==> src/rtl/histo_frame_ctrl.sv <==
// Frame sequencer for the 16-bin run-length histogram: clear, gated capture of one
// frame of bits, drain, valid/ready sweep of all bins, and an idle-time host read port.
module histo_frame_ctrl #(
    parameter int FRAME_LEN = 1024,
    parameter int NUM_BINS  = 16,
    parameter int CNT_W     = 10,
    parameter int DRAIN_CYC = 2
) (
    input  logic             clk_i,
    input  logic             rst_n,
    input  logic             start_i,
    input  logic             src_valid_i,
    input  logic             src_bit_i,
    output logic             src_ready_o,
    output logic             hist_init_o,
    output logic             data_valid_o,
    output logic             data_in_o,
    output logic [3:0]       hist_addr_o,
    input  logic [CNT_W-1:0] hist_data_i,
    output logic             rd_valid_o,
    input  logic             rd_ready_i,
    output logic [3:0]       rd_bin_o,
    output logic [CNT_W-1:0] rd_count_o,
    output logic             rd_last_o,
    input  logic             host_req_i,
    input  logic [3:0]       host_addr_i,
    output logic             host_ack_o,
    output logic [CNT_W-1:0] host_data_o,
    output logic             busy_o,
    output logic             done_o,
    output logic             frame_err_o
);

    localparam int CW = $clog2(FRAME_LEN) + 1;
    localparam int DW = $clog2(DRAIN_CYC + 2);

    localparam logic [2:0] ST_IDLE    = 3'd0;
    localparam logic [2:0] ST_INIT    = 3'd1;
    localparam logic [2:0] ST_CAPTURE = 3'd2;
    localparam logic [2:0] ST_DRAIN   = 3'd3;
    localparam logic [2:0] ST_RD_ADDR = 3'd4;
    localparam logic [2:0] ST_RD_CAPT = 3'd5;
    localparam logic [2:0] ST_RD_HOLD = 3'd6;

    logic [2:0]       state_q, state_d;
    logic [CW-1:0]    cnt_q, cnt_d;
    logic [DW-1:0]    drain_q, drain_d;
    logic [3:0]       bin_q, bin_d;
    logic             src_ready_q, src_ready_d;
    logic             hist_init_q, hist_init_d;
    logic             data_valid_q, data_valid_d;
    logic             data_in_q, data_in_d;
    logic [3:0]       hist_addr_q, hist_addr_d;
    logic             rd_valid_q, rd_valid_d;
    logic [3:0]       rd_bin_q, rd_bin_d;
    logic [CNT_W-1:0] rd_count_q, rd_count_d;
    logic             rd_last_q, rd_last_d;
    logic             host_p1_q, host_p1_d;
    logic             host_ack_q, host_ack_d;
    logic             busy_q, busy_d;
    logic             done_q, done_d;
    logic             frame_err_q, frame_err_d;

    // Next-state and output-register logic for the frame sequencer and host port.
    always_comb begin
        state_d      = state_q;
        cnt_d        = cnt_q;
        drain_d      = drain_q;
        bin_d        = bin_q;
        src_ready_d  = src_ready_q;
        hist_init_d  = 1'b0;
        data_valid_d = 1'b0;
        data_in_d    = data_in_q;
        hist_addr_d  = hist_addr_q;
        rd_valid_d   = rd_valid_q;
        rd_bin_d     = rd_bin_q;
        rd_count_d   = rd_count_q;
        rd_last_d    = rd_last_q;
        host_p1_d    = 1'b0;
        host_ack_d   = 1'b0;
        done_d       = 1'b0;
        frame_err_d  = frame_err_q;
        case (state_q)
            ST_IDLE: begin
                // A host read owns the address port until its ack; start is dropped meanwhile.
                if (host_p1_q) begin
                    host_ack_d = 1'b1;
                end else if (host_req_i && !host_ack_q) begin
                    hist_addr_d = host_addr_i;
                    host_p1_d   = 1'b1;
                end else if (start_i && !host_ack_q && !host_req_i) begin
                    state_d     = ST_INIT;
                    hist_init_d = 1'b1;
                    cnt_d       = '0;
                    frame_err_d = 1'b0;
                end else begin
                    state_d = ST_IDLE;
                end
            end
            ST_INIT: begin
                state_d     = ST_CAPTURE;
                src_ready_d = 1'b1;
            end
            ST_CAPTURE: begin
                if (src_valid_i && src_ready_q) begin
                    data_valid_d = 1'b1;
                    data_in_d    = src_bit_i;
                    cnt_d        = cnt_q + CW'(1);
                    if (cnt_q == CW'(FRAME_LEN - 1)) begin
                        state_d     = ST_DRAIN;
                        src_ready_d = 1'b0;
                        drain_d     = '0;
                    end else begin
                        state_d = ST_CAPTURE;
                    end
                end else begin
                    frame_err_d = 1'b1;
                end
            end
            ST_DRAIN: begin
                // First drain cycle still carries the final data_valid beat.
                if (drain_q == DW'(DRAIN_CYC)) begin
                    state_d     = ST_RD_ADDR;
                    bin_d       = 4'd0;
                    hist_addr_d = 4'd0;
                end else begin
                    drain_d = drain_q + DW'(1);
                end
            end
            ST_RD_ADDR: begin
                state_d = ST_RD_CAPT;
            end
            ST_RD_CAPT: begin
                state_d    = ST_RD_HOLD;
                rd_count_d = hist_data_i;
                rd_bin_d   = bin_q;
                rd_valid_d = 1'b1;
                rd_last_d  = (bin_q == 4'(NUM_BINS - 1));
            end
            ST_RD_HOLD: begin
                if (rd_ready_i) begin
                    rd_valid_d = 1'b0;
                    rd_last_d  = 1'b0;
                    if (bin_q == 4'(NUM_BINS - 1)) begin
                        state_d = ST_IDLE;
                        done_d  = 1'b1;
                    end else begin
                        state_d     = ST_RD_ADDR;
                        bin_d       = bin_q + 4'd1;
                        hist_addr_d = bin_q + 4'd1;
                    end
                end else begin
                    state_d = ST_RD_HOLD;
                end
            end
            default: begin
                state_d     = ST_IDLE;
                src_ready_d = 1'b0;
                rd_valid_d  = 1'b0;
                rd_last_d   = 1'b0;
            end
        endcase
        busy_d = (state_d != ST_IDLE);
    end

    // State and output registers.
    always_ff @(posedge clk_i or negedge rst_n) begin
        if (!rst_n) begin
            state_q      <= ST_IDLE;
            cnt_q        <= '0;
            drain_q      <= '0;
            bin_q        <= 4'd0;
            src_ready_q  <= 1'b0;
            hist_init_q  <= 1'b0;
            data_valid_q <= 1'b0;
            data_in_q    <= 1'b0;
            hist_addr_q  <= 4'd0;
            rd_valid_q   <= 1'b0;
            rd_bin_q     <= 4'd0;
            rd_count_q   <= '0;
            rd_last_q    <= 1'b0;
            host_p1_q    <= 1'b0;
            host_ack_q   <= 1'b0;
            busy_q       <= 1'b0;
            done_q       <= 1'b0;
            frame_err_q  <= 1'b0;
        end else begin
            state_q      <= state_d;
            cnt_q        <= cnt_d;
            drain_q      <= drain_d;
            bin_q        <= bin_d;
            src_ready_q  <= src_ready_d;
            hist_init_q  <= hist_init_d;
            data_valid_q <= data_valid_d;
            data_in_q    <= data_in_d;
            hist_addr_q  <= hist_addr_d;
            rd_valid_q   <= rd_valid_d;
            rd_bin_q     <= rd_bin_d;
            rd_count_q   <= rd_count_d;
            rd_last_q    <= rd_last_d;
            host_p1_q    <= host_p1_d;
            host_ack_q   <= host_ack_d;
            busy_q       <= busy_d;
            done_q       <= done_d;
            frame_err_q  <= frame_err_d;
        end
    end

    assign src_ready_o  = src_ready_q;
    assign hist_init_o  = hist_init_q;
    assign data_valid_o = data_valid_q;
    assign data_in_o    = data_in_q;
    assign hist_addr_o  = hist_addr_q;
    assign rd_valid_o   = rd_valid_q;
    assign rd_bin_o     = rd_bin_q;
    assign rd_count_o   = rd_count_q;
    assign rd_last_o    = rd_last_q;
    assign host_ack_o   = host_ack_q;
    // Bin value arrives from the histogram in the ack cycle itself, so it is gated rather than re-registered.
    assign host_data_o  = host_ack_q ? hist_data_i : '0;
    assign busy_o       = busy_q;
    assign done_o       = done_q;
    assign frame_err_o  = frame_err_q;

endmodule
==> config.mk <==
export PLATFORM = asap7
export DESIGN_NAME = histo_frame_ctrl
export DESIGN_NICKNAME = d
export VERILOG_FILES = /design/src/rtl/histo_frame_ctrl.sv
export SDC_FILE = /design/constraint.sdc
export NUM_CORES = 1
export LEC_CHECK = 0
export ABC_AREA = 1
export ABC_CLOCK_PERIOD_IN_PS = 361
export BUFFER_PORTS_ARGS = -buffer_cell BUFx2_ASAP7_75t_R
export CORE_UTILIZATION = 35
export CORNER = TC
export CTS_CLUSTER_DIAMETER = 15
export DETAILED_ROUTE_END_ITERATION = 8
export PLACE_DENSITY = 0.56
export SYNTH_ARGS = -nofsm -noshare
export SYNTH_HDL_FRONTEND = slang
export SYNTH_SLANG_ARGS = --single-unit
==> constraint.sdc <==
# times in ps, capacitances in fF
create_clock -name clk_i -period 361 [get_ports clk_i]
set_clock_uncertainty 10 [all_clocks]
set_input_delay 18.05 -clock clk_i [delete_from_list [all_inputs] [get_ports clk_i]]
set_output_delay 18.05 -clock clk_i [all_outputs]
set_load 2 [all_outputs]
==> results.txt, run 1 <==
The run finished with clean final reports. The worst register-to-register path ends at cnt_q[2]. The count of yosys warnings during synthesis is 1, and the deepest level of the CTS H-tree is 2.

The run gives 171.3 sq um as the area of the die. The launching element of the worst setup path is state_q[2]. The fraction of layout cells with a size suffix above 1 came out at 0.3427.

Peak supply drop: 4.626 mV. Synthesis handed over a netlist of 315 instances. For the worst flop-to-flop path, the logic depth is 8.

The post-synthesis cell type count was 31; the pin count of the biggest net entering global routing was 50. The tools report the count of routing violations after the opening detailed-route iteration as 41. The largest fanout of any net on the critical path was 12. Measured along the x axis, the die boundary spans 13.09 um. The largest total area in the synthesized netlist belongs to DFFASRHQNx1.

The total setup violations reported at the end of the flow is 0. Worst slew slack as a fraction of its limit: 0.3071. The category of the most critical setup path was flop to flop.

TritonCTS built the clock tree. Total global routing track utilization: 0.05608. The final critical path time including I/O delays and setup is 309.5 ps. The routed wire length per instance came out at 1.377 um. The mean post-synth cell area is 0.1366 sq um, and the floorplan core area is 119.0 sq um. The area share of the largest cell type after synthesis is 0.4316, and the final antenna diode count is 0. The congestion estimate from routability-driven global placement came to 0.5172. Setup repair after global routing left no endpoint under its margin. The total wire length after detailed routing was 749 um. For the number of buffers added for setup after CTS, the log shows 0. The run gives 2896 as the number of global-route vias before repair.

Ranked by instance count, the synthesized netlist is headed by INVx1, DFFASRHQNx1, NAND2x1, NOR2x1, OAI21x1. The total number of vias came out at 2916. The worst slack at placement was 48.86 ps; the register area share after synthesis was 0.4316. The run gives 59 as the count of pins on the block boundary. The logs give 0 for the DRC violations left and 40 for the number of core rows. The number of buffers on the longest clock path is 2. In this run the vertical extent of the chip is 13.09 um. The number of sinks handled by clock tree synthesis came out at 49. The area growth from synthesis to layout is 26.80%. Detailed placement ended at an HPWL of 576.5 um. The root buffer cell is BUFx4.

The global-route wire length before repair was 1258 um; the total of max-cap violations was 0. The first TritonRoute pass finished after 4 iterations. The initial core utilization is 0.3618. Setup slack on the critical path of the routed design comes to 51.53 ps. For the final routed database, the setup TNS stands at 0 ps. Using the TritonRoute via totals, the vias-per-cell ratio works out to 5.360.

The worst setup path is captured at a flop. At the pin with the least slew margin, the transition time is 221.7 ps. Clock-pin slew was measured on the worst setup and hold paths at 28 ps. The critical path data required time is 392 ps. Data arrives at the worst endpoint at 341 ps. The net count reported at finish is 484. Yosys attributes the largest share of cell area to DFFASRHQNx1, OAI21x1, NAND2x1. After global routing the overflow that remains totals 0. The worst register-to-register path begins at state_q[2]. For the leakage power summed over all cells, the log shows 0.03854 uW.

After filler insertion, the fill cell instance count of the layout stands at 634. For this design the ratio of total power to cell area is 13540 nW/um^2. Buffers placed on the I/O ports in this run total 58. Async set-reset flop share out of synthesis: 1.000. The synthesized netlist occupies a cell area of 43.04 sq um. The worst register-to-register path has a setup slack of 52 ps.

The path category of the worst min-delay check was input port to flop. Once detail routing completed, the nets flagged for antenna violations numbered 0. The final cycle utilization of the critical path is 0.8573, and the maximum clock frequency is 3231 MHz. The number of clock buffers added by TritonCTS is 5. At the later pin of the worst-skew pair, clock insertion delay measures 58 ps.

The most critical setup path has its endpoint at cnt_q[2]. Final number of max-transition violations: 0. Post-CTS repair changed the size of 0 cells. In this run, synthesis produced a sequential element count of 49.

By instance count, the leading cell after synthesis is INVx1. For the total count of hold-check failures in the final report, the log shows 0. Type of element launching the critical path: a flop. Among all flip-flop cells after synthesis, the most frequent one is DFFASRHQNx1.
## cells in the final DEF (no fill, tap or decap), types with 6 or more instances in the layout
cell,synthesis,routed
DFFASRHQNx1,49,49
INVx1,60,60
NOR2x2,8,8
AND3x1,7,7
AOI21x1,14,14
TIEHIx1,1,49
BUFx3,0,6
BUFx2,5,98
AO21x1,25,25
OAI21x1,27,27
NAND2x1,32,32
NOR2x1,32,32
AND2x2,17,17
## how the worst min path moves through the flow
stage                   start  depth (start not counted)  slack [ps]             to
6_report       hist_data_i[0]                          4           2  rd_count_o[0]
2_1_floorplan           rst_n                          0         -13       bin_q[0]
4_1_cts             src_bit_i                          4         0.3      data_in_o
5_1_grt        hist_data_i[2]                          4        0.04  rd_count_o[2]
3_5_place_dp        src_bit_i                          2          34      data_in_o
3_3_place_gp        src_bit_i                          2          34      data_in_o
## cell type report
cell class / count / area, sq um / area share
multi-input cells: 190 / 19.97 / 0.3660
flip-flops and latches: 49 / 18.57 / 0.3404
clock inverters: 1 / 0.07290 / 0.001336
inverters: 65 / 3.120 / 0.05717
clock buffers: 7 / 0.7582 / 0.01389
well taps: 80 / 2.333 / 0.04275
repair buffers: 103 / 7.596 / 0.1392
tie cells: 49 / 2.143 / 0.03927
## critical path: stages, from the launching register on
cell and delay (ps):
DFFASRHQNx1 78, INVx6 18, NOR2x2 16, NAND2x1 25, NOR2x2 38, NOR2x2 45, INVx1 32, NAND2x1 14
AOI21x1 13
## routing by layer
metal	vias up	global-route usage	wire length [um]
M5	0	0.02250	34
M2	1562	0.1243	304
M1	1206	-	-
M6	0	0	0
M3	110	0.1124	360
M4	38	0.01635	49
M7	-	0	0
## timing repair
item	4_1_cts	5_1_grt
hold buffers	36	3
endpoints found under the hold margin	69	3
setup endpoints to repair	0	0
## stage by stage
step | utilization | area (sq um) | hold WS (ps) | total power, uW | instances
floorplan | - | 45.14 | -13.11 | 587.5 | 363
global placement | 0.4278 | 50.90 | 33.77 | 651.0 | 497
detailed placement | 0.4278 | 50.90 | 33.96 | 652.8 | 497
CTS | 0.4569 | 54.35 | 0.3095 | 746.3 | 541
global route | 0.4587 | 54.57 | 0.03652 | 771.7 | 544
finish | 0.4587 | 54.57 | 1.630 | 739.0 | 544
## where the power goes
group	switching (uW)	total, uW	internal [uW]	leakage, uW
Sequential	40.4	248	208	0.00771
Clock	49.8	88.1	38.3	0.000981
Combinational	242	403	160	0.0299
Total	333	739	406	0.0385
## flip-flops by register name, summed over array words and instances, names as in the netlist
name / flops
busy_o: 1
hist_addr_o: 4
bin_q: 4
src_ready_o: 1
host_ack_o: 1
drain_q: 2
frame_err_o: 1
data_valid_o: 1
state_q: 3
rd_bin_o: 4
rd_valid_o: 1
hist_init_o: 1
rd_count_o: 10
data_in_o: 1
rd_last_o: 1
done_o: 1
cnt_q: 11
host_p1_q: 1
## kinds of logic after synthesis
group                     after synthesis  share of synthesized area
other                                   1                   0.001016
DFF                                    49                     0.4316
xor gates and xnor gates                2                   0.007453
and+or+nand+nor                       116                     0.2795
AOI/OAI and AO/OA                      72                     0.1772
buffers and inverters                  75                     0.1033
Power figures use the tool's default switching activity.
==> run 2, diff against run 1 <==
--- a/config.mk
+++ b/config.mk
@@ -6,13 +6,13 @@
 export NUM_CORES = 1
 export LEC_CHECK = 0
 export ABC_AREA = 1
-export ABC_CLOCK_PERIOD_IN_PS = 361
+export ABC_CLOCK_PERIOD_IN_PS = 260
 export BUFFER_PORTS_ARGS = -buffer_cell BUFx2_ASAP7_75t_R
 export CORE_UTILIZATION = 35
 export CORNER = TC
 export CTS_CLUSTER_DIAMETER = 15
 export DETAILED_ROUTE_END_ITERATION = 8
-export PLACE_DENSITY = 0.56
+export PLACE_DENSITY = 0.58
 export SYNTH_ARGS = -nofsm -noshare
 export SYNTH_HDL_FRONTEND = slang
 export SYNTH_SLANG_ARGS = --single-unit
==> constraint.sdc (replaced) <==
# times in ps, capacitances in fF
create_clock -name clk_i -period 260 [get_ports clk_i]
set_clock_uncertainty 10 [all_clocks]
set_input_delay 13 -clock clk_i [delete_from_list [all_inputs] [get_ports clk_i]]
set_output_delay 13 -clock clk_i [all_outputs]
set_load 2 [all_outputs]
==> results.txt, run 2 (synthesis results as in run 1) <==
The floorplan core area is 119.0 sq um, and the largest fanout of any net on the critical path is 7. 59 I/O pins were placed. The die is 13.09 um tall.

After detailed routing, the number of vias per cell comes to 5.293. Clock tree synthesis selected as its root buffer the cell BUFx4. The number of buffers inserted during clock tree synthesis is 5. The HPWL after detailed placement is 610.3 um. For this design the total switching power over the nets is 498.3 uW. The logs give 0.3618 for the initial core utilization and 4 for the number of optimization iterations in the first detailed-route pass. The number of sinks handled by clock tree synthesis came out at 49.

Derived from the worst setup path, the maximum achievable clock frequency is 3931 MHz. Counting tap cells, the placed design contains a total of 523 instances. The total global routing track utilization was 0.05964. The count of cells in the finished layout, fillers not included, comes to 587. The worst slew slack as a fraction of its limit is 0.5385, and the utilization after layout is 0.4936. Across the run, the number of max-cap violations was 0. Counting along the longest clock path gives a buffer depth of 2. Once detail routing completed, the nets flagged for antenna violations numbered 0. The total setup violations reported at the end of the flow was 0; the leakage power summed over all cells was 0.04566 uW. The peak supply drop is 7.232 mV, and the total number of vias is 3107.

The tools report the clock share of power as 0.103. At the pin with the least slew margin, the transition time is 147.7 ps. The library cell used most frequently in the layout, excluding fill and tap cells, is BUFx2. For this run, design rule violations remaining after detail routing come to 0. The clock tree synthesis step divided the H-tree into 2 levels.

The run gives 53.64 sq um as the instance area after placement. The smallest clock period supported by the final layout is computed as 254.4 ps. TritonCTS built the clock tree. The logs give 0.296 for the share of power burned in registers and 171.3 sq um for the area of the die.

The flow ran to the end, and the final reports show no timing, DRC or antenna violations. cnt_q holds more flip-flops than any other register. The number of global-route vias before repair was 3044; the clock-pin slew reported for the worst setup and hold paths after clock tree synthesis was 30 ps.

Summed over all layers, the routed wires come to 793 um. The congestion estimate from routability-driven global placement came to 0.5308. The count of routing violations after the opening detailed-route iteration is 72.

The type of element launching the critical path was a flop. The register with the most flip-flops in the layout has 11 of them. Internal power of the cells: 639.2 uW. For the critical path data required time, the log shows 292 ps. Row generation in the floorplan step produced 40 rows. The run gives 50 as the pin count of the biggest net entering global routing. Sort of element at the end of the critical path: a flop. The run gives 1319 um as the global-route wire length before repair. The switching portion of total power was 0.4380; the total power divided by cell area was 19370 nW/um^2. The clock latency on the worst-skew pair is 60 ps, and the final antenna diode count is 0.

The area growth from synthesis to layout is 36.45%. The routed wire length per instance works out to 1.351 um. Global routing finished with a remaining overflow of 0. Measured along the x axis, the die boundary spans 13.09 um. The final layout contains 527 nets.

Setup repair after global routing could not meet its margin everywhere. After routing the design area is 58.73 sq um. The final number of max-transition violations came out at 0.

In the layout the commonest cells are BUFx2, INVx1, DFFASRHQNx1, TIEHIx1, NOR2x1. The count of buffers inserted at the top-level ports was 58. Fraction of layout cells with a size suffix above 1: 0.4063. Power share of the combinational group: 0.601.

The total count of hold-check failures in the final report was 0; the critical path arrival was 287 ps. The path category of the worst min-delay check is input port to flop. The critical path in this run is classified as flop to flop. The final cycle utilization of the critical path works out to 0.9784.
## run 2: cell types whose count changed in the layout (fill, tap and decap cells not counted)
| cell | delta |
|---|---|
| BUFx2 | +11 |
| NAND2x2 | +3 |
| INVx4 | +1 |
| BUFx4f | +1 |
| INVx5 | +1 |
| NAND2x1 | -3 |
| BUFx6f | +7 |
| INVx2 | +1 |
| INVx1 | -1 |
| BUFx3 | +23 |
| BUFx8 | -1 |
## run 2: metal layers
| layer | routed length, um | global-route usage | share of wire |
|---|---|---|---|
| M2 | 309 | 0.1297 | 0.39 |
| M3 | 393 | 0.1218 | 0.50 |
| M4 | 54 | 0.01872 | 0.068 |
| M5 | 34 | 0.02226 | 0.043 |
| M6 | 0 | 0 | 0 |
| M7 | 0 | 0 | 0 |
## run 2: metrics by stage
stage | power, uW | setup WS (ps) | TNS (ps) | hold WS (ps)
after floorplan | 817.2 | -7.857 | -45.23 | -18.16
after global routing | 1187 | -1.629 | -3.710 | 0.5555
after detailed placement | 969.9 | -4.649 | -16.94 | 28.93
final | 1137 | 5.608 | 0 | 1.135
after global placement | 965.1 | 0.5717 | 0 | 28.82
after CTS | 1131 | 2.081 | 0 | 0.4103
## run 2: what timing repair did
item / 4_1_cts / 5_1_grt
hold buffers: 51 / 0
endpoints found under the setup margin: 4 / 22
resized for setup: 1 / 3
setup buffers: 0 / 5
pin swaps: 0 / 2
endpoints found under the hold margin: 69 / 0
## run 2: area by class of cell
| cell class | count | area (sq um) |
|---|---|---|
| Tie cell | 49 | 2.143 |
| Multi-Input combinational cell | 190 | 20.15 |
| Clock inverter | 3 | 0.2624 |
| Inverter | 65 | 3.135 |
| Timing Repair Buffer | 146 | 11.62 |
| Tap cell | 80 | 2.333 |
| Fill cell | 646 | 60.24 |
| Clock buffer | 5 | 0.5103 |
| Sequential cell | 49 | 18.57 |
## run 2: critical path, cell delays in order (launching register included)
cell,delay [ps]
DFFASRHQNx1,65
BUFx6f,29
BUFx3,24
NAND2x2,16
NOR2x2,17
INVx1,23
AO21x1,28
OA21x2,24
## run 2: power groups by stage
stage	Sequential, uW	Clock (uW)	Combinational [uW]
CTS	337	120	674
floorplan	343	0	474
finish	337	117	684
detailed placement	343	0	627
global route	341	127	718
global placement	342	0	623
## run 2: worst paths after layout
check | startpoint | end | slack (ps) | cells after the start
min in group asynchronous | rst_n | hist_addr_o[1] | 7 | 4
worst min-delay path | host_req_i | host_p1_q | 1 | 5
max in group asynchronous | rst_n | cnt_q[3] | 194 | 4
worst max register to register | state_q[0] | cnt_q[0] | 6 | 7
worst max-delay path | state_q[0] | cnt_q[0] | 6 | 7
worst min register to register | drain_q[1] | drain_q[1] | 44 | 1
==> run 3, diff against run 2 <==
--- a/config.mk
+++ b/config.mk
@@ -6,13 +6,13 @@
 export NUM_CORES = 1
 export LEC_CHECK = 0
 export ABC_AREA = 1
-export ABC_CLOCK_PERIOD_IN_PS = 260
+export ABC_CLOCK_PERIOD_IN_PS = 250
 export BUFFER_PORTS_ARGS = -buffer_cell BUFx2_ASAP7_75t_R
 export CORE_UTILIZATION = 35
 export CORNER = TC
 export CTS_CLUSTER_DIAMETER = 15
 export DETAILED_ROUTE_END_ITERATION = 8
-export PLACE_DENSITY = 0.58
+export PLACE_DENSITY = 0.56
 export SYNTH_ARGS = -nofsm -noshare
 export SYNTH_HDL_FRONTEND = slang
 export SYNTH_SLANG_ARGS = --single-unit
==> constraint.sdc (replaced) <==
# times in ps, capacitances in fF
create_clock -name clk_i -period 250 [get_ports clk_i]
set_clock_uncertainty 10 [all_clocks]
set_input_delay 75 -clock clk_i [delete_from_list [all_inputs] [get_ports clk_i]]
set_output_delay 75 -clock clk_i [all_outputs]
set_load 2 [all_outputs]
==> results.txt, run 3 (synthesis results as in run 1) <==
The leakage power summed over all cells came out at 0.05045 uW. Peak supply drop: 7.896 mV. Setup repair after global routing could not meet its margin everywhere. Fraction of layout cells with a size suffix above 1: 0.4156. Counting flops per register, the top entry is cnt_q. Dividing the detail-routed via count by the number of cells gives 5.417. In this run the number of H-tree levels came out at 2. Setup violations remaining at the end of the flow were counted as 25. The maximum clock frequency is 3459 MHz. The checks that failed: setup timing. The sum of routed wire segments on M2 came out at 329 um. The tools report the final worst-path setup slack as -39.08 ps. In this run the critical register-to-register path is launched from state_q[2].

Clock tree synthesis found a total of 49 sinks. The tool flagged a number of max-cap violations equal to 0. The tools report the type of element launching the critical path as a flop. The DRC violations left is 0.

The logs give 40 for the number of core rows and 165 ps for the critical path data required time. The cell family contributing the most delay on the critical path is flip-flops. The post-route antenna net violation count is 0, and the number of optimization iterations in the first detailed-route pass is 3.

Wires add up to 811 um. Along the worst path, the maximum fanout reaches 11. The floorplan step defined a die boundary enclosing 171.3 sq um. For the worst flop-to-flop path, the logic depth is 10. At the later pin of the worst-skew pair, clock insertion delay measures 59 ps.

Actual slew at the worst max-slew pin: 105.3 ps. At the end of the flow, the number of nets in the layout was 506. The final number of max-transition violations was 0; the width of the die was 13.09 um. In the final layout, the multi-input gates occupy 20.67 sq um. The final critical path time including I/O delays and setup works out to 289.1 ps. The category of the most critical setup path was flop to primary output. The run gives 2945 as the number of global-route vias before repair.

STA puts the critical path data arrival time at 204 ps. In this run the deepest clock path goes through 2 buffers. The initial core utilization was 0.3618. TritonCTS built the clock tree.

The worst slack at placement was -6.822 ps; the sum of negative setup slack was -425.3 ps. The run gives 0 as the overflow left after global routing. Reg-to-reg endpoint: cnt_q[1]. In this run the register-to-register setup slack is -7 ps. The tools report the wire length on M3 as 396 um. The total global routing track utilization is 0.05929. The run gives 68 as the count of routing violations after the opening detailed-route iteration. The detailed router placed 3066 vias in this run. From bottom edge to top edge, the die measures 13.09 um. The root buffer cell chosen for the clock tree is BUFx4. The flow ran to the end, but the final reports show violations. The weighted congestion reported at the end of routability-driven placement was 0.5141; the worst slew slack as a fraction of its limit was 0.6711. The routed wire length per instance was 1.433 um; the critical path buffer and inverter count was 2. The total count of hold-check failures in the final report was 0; the utilization after layout was 0.4995.

Entering global routing, the biggest net connects 50 pins. Traced cell by cell, the critical path runs through INVx3, AND2x2, BUFx2. The final antenna diode count is 0, and the count of buffers inserted at the top-level ports is 58. Leaving out fill and tap cells, the most frequent cells in the layout are BUFx3, INVx1, DFFASRHQNx1, TIEHIx1, BUFx2. STA classifies the critical path endpoint as a primary output.

Registers take 18.57 sq um. Leaving out fill and tap cells, the most frequent cell in the layout is BUFx3. The layout overhead on the synthesized area came out at 38.08%.

Power spread over the standard cell area amounts to 21560 nW/um^2. Clock-pin slew was measured on the worst setup and hold paths at 29 ps. The min-delay analysis places its worst path in the category input port to asynchronous set/reset pin. The worst stage delay on the critical path came out at 73 ps.

59 I/O pins were placed. The largest individual stage delay along the critical path comes from the cell DFFASRHQNx1. After clock tree synthesis, the flow added hold-fix buffers numbering 0. The first global-routing pass estimated 1313 um of wire. The floorplan core area is 119.0 sq um. The wire length on M4 came out at 51 um. The run gives 610 um as the HPWL after detailed placement. The filler cells instantiated in the layout total 680. The number of flip-flops in the largest register is 11. The number of clock buffers added by TritonCTS is 5.

The final cycle utilization of the critical path was 1.156.
run 3: changes by cell type in the layout (fill, tap and decap cells not counted), sizes merged:
cell  delta
BUF     -19
INV      -2
run 3: routing by layer:
| metal | share of wire | track usage | up-vias |
|---|---|---|---|
| M5 | 0.042 | 0.02324 | 0 |
| M7 | 0 | 0 | - |
| M2 | 0.41 | 0.1339 | 1681 |
| M1 | - | - | 1249 |
| M3 | 0.49 | 0.1182 | 99 |
| M4 | 0.063 | 0.01587 | 37 |
| M6 | 0 | 0 | 0 |
run 3: area by class of cell:
class                           count  share of cell area
Tie cell                           49             0.03606
Multi-Input combinational cell    190              0.3479
Clock inverter                      1            0.001717
Inverter                           65             0.05545
Sequential cell                    49              0.3126
Clock buffer                        7             0.01497
Tap cell                           80             0.03925
Timing Repair Buffer              125              0.1921
run 3: power by group:
part / internal, uW / switching (uW)
Clock: 69.1 / 77.5
Sequential: 300 / 46.3
Combinational: 375 / 413
run 3: metrics by stage:
step / total power, uW / std cells / instance area [sq um] / hold WS (ps)
finish: 1281 / 566 / 59.43 / 16.45
global route: 1337 / 566 / 59.43 / 18.82
CTS: 1197 / 544 / 56.63 / 21.53
detailed placement: 1022 / 528 / 54.33 / 46.51
global placement: 1019 / 528 / 54.33 / 46.38
floorplan: 849.5 / 363 / 45.24 / 43.84
run 3: worst max-delay path by stage:
| stage | from | endpoint | slack [ps] | cells after the start |
|---|---|---|---|---|
| 2_1_floorplan | state_q[0] | hist_addr_o[0] | -18 | 9 |
| 3_3_place_gp | state_q[0] | bin_q[1] | -5 | 9 |
| 3_5_place_dp | state_q[0] | bin_q[2] | -7 | 9 |
| 4_1_cts | host_ack_o | host_data_o[4] | -40 | 3 |
| 5_1_grt | host_ack_o | host_data_o[4] | -47 | 3 |
| 6_report | host_ack_o | host_data_o[4] | -39 | 3 |
run 3: timing repair:
| action | CTS | global route |
|---|---|---|
| endpoints found under the setup margin | 26 | 66 |
| pin swaps | 10 | 15 |
| cloned | 0 | 2 |
| gates resized for setup | 21 | 28 |
| setup buffers | 8 | 21 |
